### config.mk
export PLATFORM = asap7
export DESIGN_NAME = rr_pkt_arb_2ch_flat
export DESIGN_NICKNAME = d
export VERILOG_FILES = /design/src/rtl/rr_pkt_arb_2ch_if.sv /design/src/rtl/rr_pkt_arb_2ch.sv /design/src/flat_wrapper.sv
export SDC_FILE = /design/constraint.sdc
export NUM_CORES = 1
export LEC_CHECK = 0
export BUFFER_PORTS_ARGS = -buffer_cell BUFx2_ASAP7_75t_R
export CAP_MARGIN = 20
export CORE_ASPECT_RATIO = 0.8
export CORE_MARGIN = 2.5
export CORE_UTILIZATION = 50
export CORNER = BC
export CTS_CLUSTER_DIAMETER = 30
export CTS_CLUSTER_SIZE = 14
export DETAILED_ROUTE_END_ITERATION = 10
export MAX_ROUTING_LAYER = M5
export PLACE_DENSITY = 0.84
export SYNTH_ARGS = -nofsm -noshare
export SYNTH_HDL_FRONTEND = slang
export SYNTH_SLANG_ARGS = --single-unit
### constraint.sdc
# times in ps, capacitances in fF
create_clock -name clk -period 430 [get_ports clk]
set_input_delay 64.5 -clock clk [delete_from_list [all_inputs] [get_ports clk]]
set_output_delay 64.5 -clock clk [all_outputs]
set_load 3 [all_outputs]
### src/rtl/rr_pkt_arb_2ch_if.sv
// Handshake bundle for the two-channel packet arbiter: two source channels in, one stream out.
// A beat moves on a channel in any cycle where its valid and ready are both high at the rising edge.
interface rr_pkt_arb_2ch_if #(
    parameter int DATA_W = 8
);
    logic              v0;
    logic [DATA_W-1:0] d0;
    logic              last0;
    logic              rdy0;
    logic              v1;
    logic [DATA_W-1:0] d1;
    logic              last1;
    logic              rdy1;
    logic              sel;
    logic              out_valid;
    logic [DATA_W-1:0] out_data;
    logic              out_last;
    logic              out_ready;

    modport master (
        output v0, d0, last0, v1, d1, last1, out_ready,
        input  rdy0, rdy1, sel, out_valid, out_data, out_last
    );

    modport slave (
        input  v0, d0, last0, v1, d1, last1, out_ready,
        output rdy0, rdy1, sel, out_valid, out_data, out_last
    );
endinterface

### src/rtl/rr_pkt_arb_2ch.sv
// Two-channel round-robin packet arbiter: drives the 2:1 mux select, locks a channel for a
// whole packet and registers the chosen beat into a single output stage.
module rr_pkt_arb_2ch #(
    parameter int DATA_W = 8
) (
    input  logic                 clk,
    input  logic                 rst,
    rr_pkt_arb_2ch_if.slave      bus,
    output logic [1:0]           state_dbg,
    output logic                 prio_dbg
);
    typedef enum logic [1:0] {
        IDLE  = 2'd0,
        LOCK0 = 2'd1,
        LOCK1 = 2'd2
    } state_t;

    state_t            state_q, state_d;
    logic              prio_q, prio_d;
    logic              out_valid_q, out_valid_d;
    logic [DATA_W-1:0] out_data_q, out_data_d;
    logic              out_last_q, out_last_d;

    logic              load;
    logic              sel_c;
    logic              rdy0_c, rdy1_c;
    logic              xfer;
    logic [DATA_W-1:0] mux_data;
    logic              mux_last;

    always_ff @(posedge clk or posedge rst) begin
        if (rst) begin
            state_q     <= IDLE;
            prio_q      <= 1'b0;
            out_valid_q <= 1'b0;
            out_data_q  <= '0;
            out_last_q  <= 1'b0;
        end else begin
            state_q     <= state_d;
            prio_q      <= prio_d;
            out_valid_q <= out_valid_d;
            out_data_q  <= out_data_d;
            out_last_q  <= out_last_d;
        end
    end

    always_comb begin
        state_d     = state_q;
        prio_d      = prio_q;
        out_valid_d = out_valid_q;
        out_data_d  = out_data_q;
        out_last_d  = out_last_q;
        sel_c       = prio_q;
        rdy0_c      = 1'b0;
        rdy1_c      = 1'b0;

        // The output stage can take a beat when empty or when its current beat leaves now.
        load = bus.out_ready | ~out_valid_q;

        case (state_q)
            LOCK0: begin
                sel_c  = 1'b0;
                rdy0_c = load;
            end
            LOCK1: begin
                sel_c  = 1'b1;
                rdy1_c = load;
            end
            default: begin
                if (bus.v0 && bus.v1) sel_c = prio_q;
                else if (bus.v0)      sel_c = 1'b0;
                else if (bus.v1)      sel_c = 1'b1;
                else                  sel_c = prio_q;
                rdy0_c = load & bus.v0 & ~sel_c;
                rdy1_c = load & bus.v1 & sel_c;
            end
        endcase

        // Nothing is accepted while reset is held, even though the IDLE decode would allow it.
        if (rst) begin
            rdy0_c = 1'b0;
            rdy1_c = 1'b0;
        end

        mux_data = sel_c ? bus.d1 : bus.d0;
        mux_last = sel_c ? bus.last1 : bus.last0;
        xfer     = sel_c ? (bus.v1 & rdy1_c) : (bus.v0 & rdy0_c);

        if (xfer) begin
            out_valid_d = 1'b1;
            out_data_d  = mux_data;
            out_last_d  = mux_last;
            if (mux_last) begin
                state_d = IDLE;
                prio_d  = ~sel_c;
            end else begin
                state_d = sel_c ? LOCK1 : LOCK0;
            end
        end else if (bus.out_ready) begin
            out_valid_d = 1'b0;
        end
    end

    assign bus.rdy0      = rdy0_c;
    assign bus.rdy1      = rdy1_c;
    assign bus.sel       = sel_c;
    assign bus.out_valid = out_valid_q;
    assign bus.out_data  = out_data_q;
    assign bus.out_last  = out_last_q;
    assign state_dbg     = state_q;
    assign prio_dbg      = prio_q;
endmodule

### src/flat_wrapper.sv
// flat-port wrapper written by rule: the top's interface ports become plain ports
module rr_pkt_arb_2ch_flat 
#(
    parameter int DATA_W = 8
)
  (clk, rst, state_dbg, prio_dbg, bus_v0, bus_d0, bus_last0, bus_v1, bus_d1, bus_last1, bus_out_ready, bus_rdy0, bus_rdy1, bus_sel, bus_out_valid, bus_out_data, bus_out_last);
  rr_pkt_arb_2ch_if #(.DATA_W(DATA_W)) bus_i ();
  input  logic clk;
  input  logic rst;
  output logic [1:0] state_dbg;
  output logic prio_dbg;
  input wire logic [$bits(bus_i.v0)-1:0] bus_v0;
  input wire logic [$bits(bus_i.d0)-1:0] bus_d0;
  input wire logic [$bits(bus_i.last0)-1:0] bus_last0;
  input wire logic [$bits(bus_i.v1)-1:0] bus_v1;
  input wire logic [$bits(bus_i.d1)-1:0] bus_d1;
  input wire logic [$bits(bus_i.last1)-1:0] bus_last1;
  input wire logic [$bits(bus_i.out_ready)-1:0] bus_out_ready;
  output wire logic [$bits(bus_i.rdy0)-1:0] bus_rdy0;
  output wire logic [$bits(bus_i.rdy1)-1:0] bus_rdy1;
  output wire logic [$bits(bus_i.sel)-1:0] bus_sel;
  output wire logic [$bits(bus_i.out_valid)-1:0] bus_out_valid;
  output wire logic [$bits(bus_i.out_data)-1:0] bus_out_data;
  output wire logic [$bits(bus_i.out_last)-1:0] bus_out_last;
  assign bus_i.v0 = bus_v0;
  assign bus_i.d0 = bus_d0;
  assign bus_i.last0 = bus_last0;
  assign bus_i.v1 = bus_v1;
  assign bus_i.d1 = bus_d1;
  assign bus_i.last1 = bus_last1;
  assign bus_i.out_ready = bus_out_ready;
  assign bus_rdy0 = bus_i.rdy0;
  assign bus_rdy1 = bus_i.rdy1;
  assign bus_sel = bus_i.sel;
  assign bus_out_valid = bus_i.out_valid;
  assign bus_out_data = bus_i.out_data;
  assign bus_out_last = bus_i.out_last;
  rr_pkt_arb_2ch #(.DATA_W(DATA_W)) u_core (.clk(clk), .rst(rst), .bus(bus_i), .state_dbg(state_dbg), .prio_dbg(prio_dbg));
endmodule
==> results of run 1 <==
[registers in the layout (all words and copies together), names as in the netlist]
register and flops:
u_core.state_dbg 2, u_core.bus.out_data 8, u_core.prio_dbg 1, u_core.bus.out_last 1, u_core.bus.out_valid 1
[layer usage]
metal	track usage	vias up	routed length, um
M1	-	363	-
M2	0.0718	446	97
M3	0.0656	55	123
M4	0.0332	20	43
M5	0.0158	0	22
M6	-	0	0
M7	-	-	0
[power by group]
part / leakage, nW / switching [mW] / internal (mW)
clock network: 0.174 / 0.0145 / 0.0124
logic: 5.11 / 0.101 / 0.0702
registers: 1.56 / 0.0216 / 0.0785
[worst max-delay path, delay by kind of cell (launching register included)]
kind	cells	cell delay, ps
buffers and inverters	3	101
adders and majority gates	1	21
DFF	1	52
AOI/OAI and AO/OA	1	40
[area by class of cell]
class	count	area (um2)	share of cell area
Multi-Input combinational cell	48	5.41	0.343
Sequential cell	13	4.93	0.312
Timing Repair Buffer	38	2.77	0.176
Inverter	19	0.933	0.0591
Tap cell	30	0.875	0.0555
Tie cell	13	0.569	0.0360
Clock buffer	4	0.292	0.0185
[stage by stage]
stage / worst slack (ps) / instance area (um2) / total power, mW
final: 117 / 15.8 / 0.298
after global routing: 105 / 15.8 / 0.313
after CTS: 115 / 15.8 / 0.302
after detailed placement: 124 / 15.5 / 0.276
after global placement: 128 / 15.5 / 0.273
after floorplan: 226 / 12.6 / 0.237
[worst paths after layout]
kind | startpoint | end | slack (ps) | cells after the start
worst max-delay path | u_core.prio_dbg$_DFFE_PP0P_ | bus_sel | 117 | 5
worst min-delay path | u_core.bus.out_data[6]$_DFFE_PP0P_ | u_core.bus.out_data[6]$_DFFE_PP0P_ | 39 | 1
worst max register to register | u_core.state_dbg[1]$_DFFE_PP0P_ | u_core.prio_dbg$_DFFE_PP0P_ | 174 | 5
worst min register to register | u_core.bus.out_data[6]$_DFFE_PP0P_ | u_core.bus.out_data[6]$_DFFE_PP0P_ | 39 | 1
max in group asynchronous | rst | u_core.state_dbg[1]$_DFFE_PP0P_ | 377 | 2
min in group asynchronous | rst | u_core.bus.out_valid$_DFFE_PP0P_ | 41 | 2
[cell families (layout without fill, tap and decap cells)]
| group | Yosys count | in the layout |
|---|---|---|
| AOI/OAI and AO/OA | 31 | 31 |
| buffers and inverters | 24 | 61 |
| and+or+nand+nor | 15 | 15 |
| DFF | 13 | 13 |
| adders and majority gates | 2 | 2 |
| other | 1 | 13 |
[cell usage after synthesis, drive strengths merged]
library cell and instances:
AO221 1, INV 19, AOI21 11, AO21 4
DFFASRHQN 13, AOI22 9, NAND2 10, OAI21 3
OA21 1, AO22 2, NOR2 3, TIEHI 1
MAJ 2, AND2 2, BUF 5
==> results.md, run 1 <==
- Nature of the critical path endpoint: primary output
- Die area: 98.6 um2
- Area Growth Syn to Fin: 30.7%
- Ranking of synthesized cells by area: DFFASRHQNx1 41%, AOI22x1 11%, AOI21x1 11%
- CORE AREA: 22.1 um2
- Post-CTS Setup Inserts: 0
- Number of global-route vias before repair: about 910
- Post-Synthesis Cell Area: roughly 12 um2
- Tcrit/Tclk final: 0.728
- Vias per cell: roughly 5.4
- Largest family of logic cells by synthesized area: compound AO/OA/AOI/OAI gates
- Port Buffers: 38
- Startpoint Class: flip-flop
- Max incr delay on CP: between 50 and 60 ps
- Top cell type's share of synthesized area: 0.408
- CTS buffer count: 3
- Max clock buf depth: 2
- Yosys top cell by area: DFFASRHQNx1
- Placed cell count: ~160
- CTS tree: done
- Max-slew violations: 0
- Number of iterations in the first detailed-routing pass: 2
- Layout cell share with drive strength beyond 1: 0.393
- Worst EP required: between 300 and 400 ps
- Max IR drop VDD: between 6 and 7 mV
- # DRC: 0
- H-tree levels: 1
- I/O Pins: 39
- Hold Slack: ~39 ps
- Critical-path cell list: INVx2 > MAJx2 > AOI21x1 > INVx1 > BUFx2
- Post-DR wirelength/cell: approximately 1.7 um
- PD cells: approximately 19,000 nW/um2
- Simple logic cell fraction of the synthesized area: 0.109
- Worst-Margin Slew: around 210 ps
- Iteration-0 DRC Markers: 23
- Max Clock Freq: between 3000 and 4000 MHz
- Xor/xnor share of the synthesized area: 0
- RSZ-0062 raised after global routing: no
- Syn Inst Count: between 80 and 90
- Chip height: between 9 and 10 um
- Distinct cells, synth: 21
- Compound-Gate Fraction of Synth Area: 0.318
- Die X: 10.5 um
- Post-layout util: 0.714
- GRT Resource Usage Total: 0.0489
- Rows: 15
- Final Hold Fails: 0
- HP Class: flip-flop to flip-flop
- DP Wirelength: 247 um
- Status: complete, no violations
- Yosys reg bits: 13
- Commonest non-fill, non-tap cells in the layout: 42 x BUFx2, 15 x INVx1, 13 x DFFASRHQNx1, 13 x TIEHIx1, 11 x AOI21x1
- Clock edge transition at the registers on the reported setup and hold paths: 17 ps
- Worst skew pair latency: roughly 30 ps
- Post-Route WL: 287 um
- Nets: roughly 160
- Mean post-synth cell area: ~0.14 um2
- Cts hold-fix bufs: 0
- CTS Sinks: 13
- Worst setup path category: flip-flop to primary output
- Pin count of the biggest net entering global routing: 26
- Max cap viols: 0
- Global-route wire length before repair: ~470 um
- Root Buffer: BUFx2
- Commonest non-fill, non-tap cell in the layout: BUFx2
- Final TNS setup: 0 ps
- Synth warn: 1
- Ant diodes: 0
- Cts repair resizes: 0
- Total grt overflow: 0
- Antenna-violating nets left: 0
- Vias: a little under 900
- Clock skew: roughly 1.6 ps
- Cell leakage power: ~7 nW
- Final Wtd Congestion: just over 0.5
- Crit Path Max Fanout: 12
- Sequential share of the synthesized area: 0.408
- Post-synthesis adder-cell area fraction: 0.0217
- Fillers: 123
- Final setup violation count: 0
- Fin cells: ~170
- Slew Limit Headroom: 0.333
- Arr. time, crit path: 248 ps
- Initial Utilization: 0.547
- Critical Path Slowest Stage Cell: INVx1
- Tmin final: ~310 ps
Note: power is estimated with default switching activity, not from simulation.
==> run 2: changes to the inputs <==
--- a/config.mk
+++ b/config.mk
@@ -9,13 +9,13 @@
 export CAP_MARGIN = 20
 export CORE_ASPECT_RATIO = 0.8
 export CORE_MARGIN = 2.5
-export CORE_UTILIZATION = 50
+export CORE_UTILIZATION = 48
 export CORNER = BC
 export CTS_CLUSTER_DIAMETER = 30
 export CTS_CLUSTER_SIZE = 14
 export DETAILED_ROUTE_END_ITERATION = 10
 export MAX_ROUTING_LAYER = M5
-export PLACE_DENSITY = 0.84
+export PLACE_DENSITY = 0.81
 export SYNTH_ARGS = -nofsm -noshare
 export SYNTH_HDL_FRONTEND = slang
 export SYNTH_SLANG_ARGS = --single-unit
==> constraint.sdc (replaced) <==
# times in ps, capacitances in fF
create_clock -name clk -period 325 [get_ports clk]
set_input_delay 48.75 -clock clk [delete_from_list [all_inputs] [get_ports clk]]
set_output_delay 48.75 -clock clk [all_outputs]
set_load 3 [all_outputs]
==> results.md, run 2 (same netlist as run 1, synthesis figures left out) <==
- Status: complete, no violations (unchanged)
- Critical Path End: bus_sel (unchanged)
- Final setup violation count: 0 (unchanged)
- Iteration-0 DRC Markers: 17 (was 23)
- Pin count of the biggest net entering global routing: 18 (was 26)
- Fillers: 143 (was 123)
- Delay-heaviest family, CP: flip-flops (was buffers and inverters)
- CTS buffer count: 3 (unchanged)
- CTS Sinks: 13 (unchanged)
- Tmin final: about 250 ps
- Clock skew: 1.83 ps (was 1.55 ps)
- Layout cell share with drive strength beyond 1: 0.401 (was 0.393)
- Initial Utilization: 0.536 (was 0.547)
- Seq pwr share: 0.334 (was 0.335)
- M4 wire len: 51 um (was 43 um)
- Post-CTS Setup Inserts: 0 (unchanged)
- HP Class: input pin to flip-flop (was flip-flop to flip-flop)
- Max Clock Freq: 3990 MHz
- Max incr delay on CP: 53 ps (was 57 ps)
- Clock edge transition at the registers on the reported setup and hold paths: 17 ps (about the same)
- Worst-case reg-to-reg path depth: 6 (was 5)
- Total grt overflow: 0 (unchanged)
- DP Wirelength: 270 um (was 247 um)
- R2R Path Start: u_core.state_dbg[1]$_DFFE_PP0P_ (unchanged)
- Largest register FFs: 8 (unchanged)
- Die area: 101 um2 (was 98.6 um2)
- Worst setup path category: flip-flop to primary output (unchanged)
- Vias: 942 (was 884)
- Final TNS setup: 0 ps (unchanged)
- Clk pwr share: 0.091 (was 0.090)
- GRT Resource Usage Total: 0.0489 (about the same)
- Port Buffers: 38 (unchanged)
- I/O Pins: 39 (unchanged)
- Max cap viols: 0 (unchanged)
- Max clock buf depth: 2 (unchanged)
- Max-slew violations: 0 (unchanged)
- Cts hold-fix bufs: 0 (unchanged)
- Nature of the critical path endpoint: primary output (unchanged)
- Pint: 0.212 mW (was 0.161 mW)
- CORE AREA: 22.5 um2 (was 22.1 um2)
- Worst EP required: 276 ps (was 366 ps)
- R2R Setup Slk: 91 ps (was 174 ps)
- Ant diodes: 0 (unchanged)
- Root Buffer: BUFx2 (unchanged)
- Final Wtd Congestion: 0.490 (was 0.510)
- Number of global-route vias before repair: 964 (was 914)
- Total net switching power: 0.186 mW (was 0.137 mW)
- Post-DR wirelength/cell: 1.84 um (was 1.74 um)
- Worst-Margin Slew: 134 ps (was 214 ps)
- H-tree levels: 1 (unchanged)
- Chip height: 9.49 um (was 9.39 um)
- CTS tree: done (unchanged)
- Vias per cell: 5.64 (was 5.36)
- Antenna-violating nets left: 0 (unchanged)
- # DRC: 0 (unchanged)
- Post-Route WL: 307 um (was 287 um)
- Crit Path Max Fanout: 12 (unchanged)
- Global-route wire length before repair: 468 um (was 470 um)
- Arr. time, crit path: 202 ps (was 248 ps)
- Hold Slack: 23.8 ps (was 38.6 ps)
- Critical-path cell list: INVx2 > MAJx2 > AOI21x1 > INVx1 > BUFx2 (unchanged)
- Critical Path Slowest Stage Cell: DFFASRHQNx1 (was INVx1)
- PD cells: 25,000 nW/um2 (was 18,900 nW/um2)
- Commonest non-fill, non-tap cell in the layout: BUFx2 (unchanged)
- Slew Limit Headroom: 0.583 (was 0.333)
- Commonest non-fill, non-tap cells in the layout: 42 x BUFx2, 15 x INVx1, 13 x DFFASRHQNx1, 13 x TIEHIx1, 11 x AOI21x1 (unchanged)
- Crit path launch: u_core.prio_dbg$_DFFE_PP0P_ (unchanged)
- Crit path buf inv count: 3 (unchanged)
- Max IR drop VDD: 9.35 mV (was 6.73 mV)
- Area Growth Syn to Fin: 32.1% (was 30.7%)
- WL M2: 89 um (was 97 um)
- Startpoint Class: flip-flop (unchanged)
- Hold path depth: 2 (was 1)
- Power share of the combinational group: 0.575 (about the same)
- Die X: 10.6 um (was 10.5 um)
- Placed Instance Area: 15.7 um2 (was 15.5 um2)
- R2R Path End: u_core.bus.out_data[0]$_DFFE_PP0P_ (was u_core.prio_dbg$_DFFE_PP0P_)
- Nets: 161 (was 159)
- Rows: 15 (unchanged)
- Cts repair resizes: 0 (unchanged)
- Worst skew pair latency: 31 ps (was 30 ps)
- Cell leakage power: 7.02 nW (was 6.85 nW)
- Routed wl M3: 135 um (was 123 um)
- Fin area: 16.0 um2 (was 15.8 um2)
- Tcrit/Tclk final: 0.770
- CP Depth: 5 (unchanged)
- Final Hold Fails: 0 (unchanged)
- Number of iterations in the first detailed-routing pass: 3 (was 2)
- RSZ-0062 raised after global routing: no (unchanged)
- Sw frac: 0.467 (was 0.460)
-- run 2: final cells by class --
| type | count | area, um2 | area share |
|---|---|---|---|
| Tap cell | 30 | 0.875 | 0.0548 |
| Inverter | 19 | 0.933 | 0.0585 |
| Clock buffer | 4 | 0.292 | 0.0183 |
| Timing Repair Buffer | 40 | 2.95 | 0.185 |
| Sequential cell | 13 | 4.93 | 0.309 |
| Multi-Input combinational cell | 48 | 5.41 | 0.339 |
| Tie cell | 13 | 0.569 | 0.0356 |
-- run 2: power groups by stage --
stage	sequential, mW	combinational, mW	clock (mW)
floorplan	0.131	0.183	0
global placement	0.134	0.229	0
detailed placement	0.135	0.232	0
CTS	0.133	0.233	0.0366
global route	0.134	0.241	0.0387
finish	0.133	0.229	0.0361
-- run 2: worst min path at each step --
stage / slack [ps] / start / to
after CTS: 23 / bus_out_ready / u_core.bus.out_valid$_DFFE_PP0P_
after floorplan: 37 / u_core.bus.out_data[0]$_DFFE_PP0P_ / u_core.bus.out_data[0]$_DFFE_PP0P_
after global routing: 22 / bus_out_ready / u_core.bus.out_valid$_DFFE_PP0P_
final: 24 / bus_out_ready / u_core.bus.out_valid$_DFFE_PP0P_
after detailed placement: 39 / u_core.bus.out_data[0]$_DFFE_PP0P_ / u_core.bus.out_data[0]$_DFFE_PP0P_
after global placement: 38 / u_core.bus.out_data[4]$_DFFE_PP0P_ / u_core.bus.out_data[4]$_DFFE_PP0P_
-- run 2: per-layer routing --
layer / part of all wire / up-vias / global-route usage
M7: 0 / - / -
M6: 0 / 0 / -
M5: 0.098 / 0 / 0.0242
M4: 0.17 / 24 / 0.0300
M3: 0.44 / 72 / 0.0699
M2: 0.29 / 479 / 0.0625
M1: - / 367 / -
-- run 2: per-stage QoR --
step | setup WS (ps) | util | instances | power (mW)
global placement | 73.0 | 0.695 | 163 | 0.363
global route | 67.5 | 0.708 | 167 | 0.414
CTS | 75.8 | 0.708 | 167 | 0.402
finish | 74.6 | 0.708 | 167 | 0.398
detailed placement | 69.3 | 0.695 | 163 | 0.367
floorplan | 145 | - | 98 | 0.314
==> run 3: changes to the inputs <==
--- a/config.mk
+++ b/config.mk
@@ -5,17 +5,18 @@
 export SDC_FILE = /design/constraint.sdc
 export NUM_CORES = 1
 export LEC_CHECK = 0
+export ABC_AREA = 1
 export BUFFER_PORTS_ARGS = -buffer_cell BUFx2_ASAP7_75t_R
 export CAP_MARGIN = 20
 export CORE_ASPECT_RATIO = 0.8
 export CORE_MARGIN = 2.5
-export CORE_UTILIZATION = 48
+export CORE_UTILIZATION = 50
 export CORNER = BC
 export CTS_CLUSTER_DIAMETER = 30
 export CTS_CLUSTER_SIZE = 14
 export DETAILED_ROUTE_END_ITERATION = 10
 export MAX_ROUTING_LAYER = M5
-export PLACE_DENSITY = 0.81
+export PLACE_DENSITY = 0.83
 export SYNTH_ARGS = -nofsm -noshare
 export SYNTH_HDL_FRONTEND = slang
 export SYNTH_SLANG_ARGS = --single-unit
==> constraint.sdc (replaced) <==
# times in ps, capacitances in fF
create_clock -name clk -period 255 [get_ports clk]
set_input_delay 38.25 -clock clk [delete_from_list [all_inputs] [get_ports clk]]
set_output_delay 38.25 -clock clk [all_outputs]
set_load 3 [all_outputs]
==> results.md, run 3 <==
- Antenna-violating nets left: 0 (unchanged)
- Commonest non-fill, non-tap cells in the layout: 41 x BUFx2, 16 x OAI21x1, 15 x NAND2x1 (was 42 x BUFx2, 15 x INVx1, 13 x DFFASRHQNx1, 13 x TIEHIx1, 11 x AOI21x1)
- Nets: 175 (was 161)
- Chip height: 9.62 um (was 9.49 um)
- Slew Limit Headroom: 0.735 (was 0.583)
- Max Clock Freq: between 4000 and 5000 MHz
- Area Growth Syn to Fin: 32.4% (was 32.1%)
- DP Wirelength: 277 um (was 270 um)
- Final Hold Fails: 0 (unchanged)
- # DRC: 0 (unchanged)
- Distinct cells, synth: 23 (was 21)
- CTS Sinks: 13 (unchanged)
- Crit path buf inv count: 1 (was 3)
- Commonest non-fill, non-tap cell in the layout: BUFx2 (unchanged)
- Worst EP required: 217 ps (was 276 ps)
- Global-route wire length before repair: 495 um (was 468 um)
- HP Class: input pin to flip-flop (unchanged)
- RSZ-0062 raised after global routing: no (unchanged)
- PD cells: 32,600 nW/um2 (was 25,000 nW/um2)
- Cell leakage power: 8.53 nW (was 7.02 nW)
- Fin area: 17.7 um2 (was 16.0 um2)
- R2R Setup Slk: 48 ps (was 91 ps)
- Rows: 16 (was 15)
- Number of global-route vias before repair: 1,028 (was 964)
- Synth warn: 1 (unchanged)
- Worst-Margin Slew: 84.7 ps (was 134 ps)
- Number of iterations in the first detailed-routing pass: 2 (was 3)
- Die area: 104 um2 (was 101 um2)
- Max IR drop VDD: 13.4 mV (was 9.35 mV)
- Power, Total: 0.576 mW (was 0.398 mW)
- Async SR Flop Fraction: 1.00 (unchanged)
- Yosys top cell by area: DFFASRHQNx1 (unchanged)
- Critical Path Slowest Stage Cell: DFFASRHQNx1 (unchanged)
- Max clock buf depth: 2 (unchanged)
- Placed Instance Area: 17.2 um2 (was 15.7 um2)
- Layout cell share with drive strength beyond 1: 0.417 (was 0.401)
- Critical-path cell list: OAI21x1 > NAND3x1 > NAND2x1 > BUFx2 (was INVx2 > MAJx2 > AOI21x1 > INVx1 > BUFx2)
- Final Wtd Congestion: 0.497 (was 0.490)
- Post-DR wirelength/cell: 1.68 um (was 1.84 um)
- Crit Path Max Fanout: 12 (unchanged)
- Final TNS setup: 0 ps (unchanged)
- Cts repair resizes: 0 (unchanged)
- Top cell type's share of synthesized area: 0.369 (was 0.408)
- Total grt overflow: 0 (unchanged)
- Worst skew pair latency: 31 ps (about the same)
- Mean post-synth cell area: 0.135 um2 (was 0.140 um2)
- Tcrit/Tclk final: 0.932
- Clock skew: 2.57 ps (was 1.83 ps)
- Vias per cell: 5.31 (was 5.64)
- Status: complete, no violations (unchanged)
- H-tree levels: 1 (unchanged)
- Worst setup path category: flip-flop to primary output (unchanged)
- CP Depth: 4 (was 5)
- Max-slew violations: 0 (unchanged)
- Ranking of synthesized cells by area: DFFASRHQNx1 37%, OAI21x1 14%, NAND2x1 9.8% (was DFFASRHQNx1 41%, AOI22x1 11%, AOI21x1 11%)
- Crit path launch: u_core.prio_dbg$_DFFE_PP0P_ (unchanged)
- Post-Route WL: 308 um (was 307 um)
- Top post-synthesis cells by count: 16 x OAI21x1, 15 x NAND2x1, 14 x INVx1 (was 15 x INVx1, 13 x DFFASRHQNx1, 11 x AOI21x1)
- Top-count cell post-synth: OAI21x1 (was INVx1)
- Iteration-0 DRC Markers: 25 (was 17)
- CORE AREA: 24.7 um2 (was 22.5 um2)
- Tmin final: roughly 240 ps
- Ant diodes: 0 (unchanged)
- Startpoint Class: flip-flop (unchanged)
- Syn Inst Count: 99 (was 86)
- Vias: 972 (was 942)
- R2R Path End: u_core.bus.out_data[2]$_DFFE_PP0P_ (was u_core.bus.out_data[0]$_DFFE_PP0P_)
- Largest register FFs: 8 (unchanged)
- Arr. time, crit path: 199 ps (was 202 ps)
- Cts hold-fix bufs: 0 (unchanged)
- Delay-heaviest family, CP: flip-flops (unchanged)
- Pin count of the biggest net entering global routing: 20 (was 18)
- Port Buffers: 38 (unchanged)
- Max cap viols: 0 (unchanged)
- Nature of the critical path endpoint: primary output (unchanged)
- R2R Path Start: u_core.state_dbg[1]$_DFFE_PP0P_ (unchanged)
- Sequential share of the synthesized area: 0.369 (was 0.408)
- Main synth FF type: DFFASRHQNx1 (unchanged)
- Root Buffer: BUFx2 (unchanged)
- Critical Path End: bus_sel (unchanged)
- Die X: 10.8 um (was 10.6 um)
- Post-CTS Setup Inserts: 0 (unchanged)
- Max incr delay on CP: 56 ps (was 53 ps)
- CTS buffer count: 3 (unchanged)
- Final setup violation count: 0 (unchanged)
- Worst-case reg-to-reg path depth: 6 (unchanged)
- GRT Resource Usage Total: 0.0503 (was 0.0489)
- Yosys reg bits: 13 (unchanged)
- Clock edge transition at the registers on the reported setup and hold paths: 19 ps (was 17 ps)
- Post-Synthesis Cell Area: 13.4 um2 (was 12.1 um2)
- I/O Pins: 39 (unchanged)
- CTS tree: done (unchanged)
- Initial Utilization: 0.540 (was 0.536)
run 3: cell count changes after synthesis, sizes merged, moves of 3 or more:
cell / delta
OAI21: +13
AOI22: -9
AND2: +7
NAND2: +7
AO21: -3
BUF: -3
run 3: final cells by class:
| type | count | area (um2) |
|---|---|---|
| clock buffer | 4 | 0.452 |
| tap | 32 | 0.933 |
| sequential | 13 | 4.93 |
| inverter | 19 | 0.991 |
| timing repair buffer | 38 | 2.77 |
| fill | 137 | 7.04 |
| tie | 13 | 0.569 |
| multi-input combinational | 64 | 7.04 |
run 3: worst min path at each step:
stage	startpoint	endpoint	slack (ps)	cells after the start
finish	bus_out_ready	u_core.bus.out_valid$_DFFE_PP0P_	14	2
global route	bus_out_ready	u_core.bus.out_valid$_DFFE_PP0P_	13	2
CTS	rst	u_core.state_dbg[1]$_DFFE_PP0P_	14	2
detailed placement	u_core.bus.out_last$_DFFE_PP0P_	u_core.bus.out_last$_DFFE_PP0P_	38	1
global placement	u_core.bus.out_last$_DFFE_PP0P_	u_core.bus.out_last$_DFFE_PP0P_	39	1
floorplan	bus_out_ready	u_core.bus.out_valid$_DFFE_PP0P_	34	1
run 3: layer usage:
metal,up-vias,track usage,wire length [um]
M7,-,-,0
M6,0,-,0
M5,0,0.0192,29
M4,26,0.0323,39
M3,54,0.0760,147
M2,492,0.0631,93
M1,400,-,-
run 3: worst register-to-register path: stages (launching register included):
cell and delay, ps:
DFFASRHQNx1 61, NOR2x2 22, INVx4 11, AOI211x1 26, NOR2x2 45, NAND2x1 22
OAI21x1 8
run 3: report_power, final:
part           leakage [nW]  switching, mW  total (mW)  internal (mW)
clock                 0.359         0.0256      0.0677         0.0421
sequential             1.47         0.0269       0.152          0.125
combinational          6.70          0.226       0.357          0.131
total                  8.53          0.278       0.576          0.298
run 3: kinds of logic (layout without fill, tap and decap cells):
group | count (synthesis) | after routing | synth area share
simple gates | 35 | 35 | 0.266
compound gates | 29 | 29 | 0.261
buf+inv | 21 | 61 | 0.100
flops | 13 | 13 | 0.369
other cells | 1 | 13 | 0.00328
run 3: metrics by stage:
step | util | cells | worst slack [ps] | hold slack, ps
6_report | 0.715 | 183 | 17.4 | 14.2
5_1_grt | 0.715 | 183 | 9.71 | 13.0
4_1_cts | 0.715 | 183 | 17.8 | 13.9
3_5_place_dp | 0.697 | 179 | 46.5 | 38.2
3_3_place_gp | 0.697 | 179 | 51.8 | 38.8
2_1_floorplan | - | 111 | 73.2 | 33.6
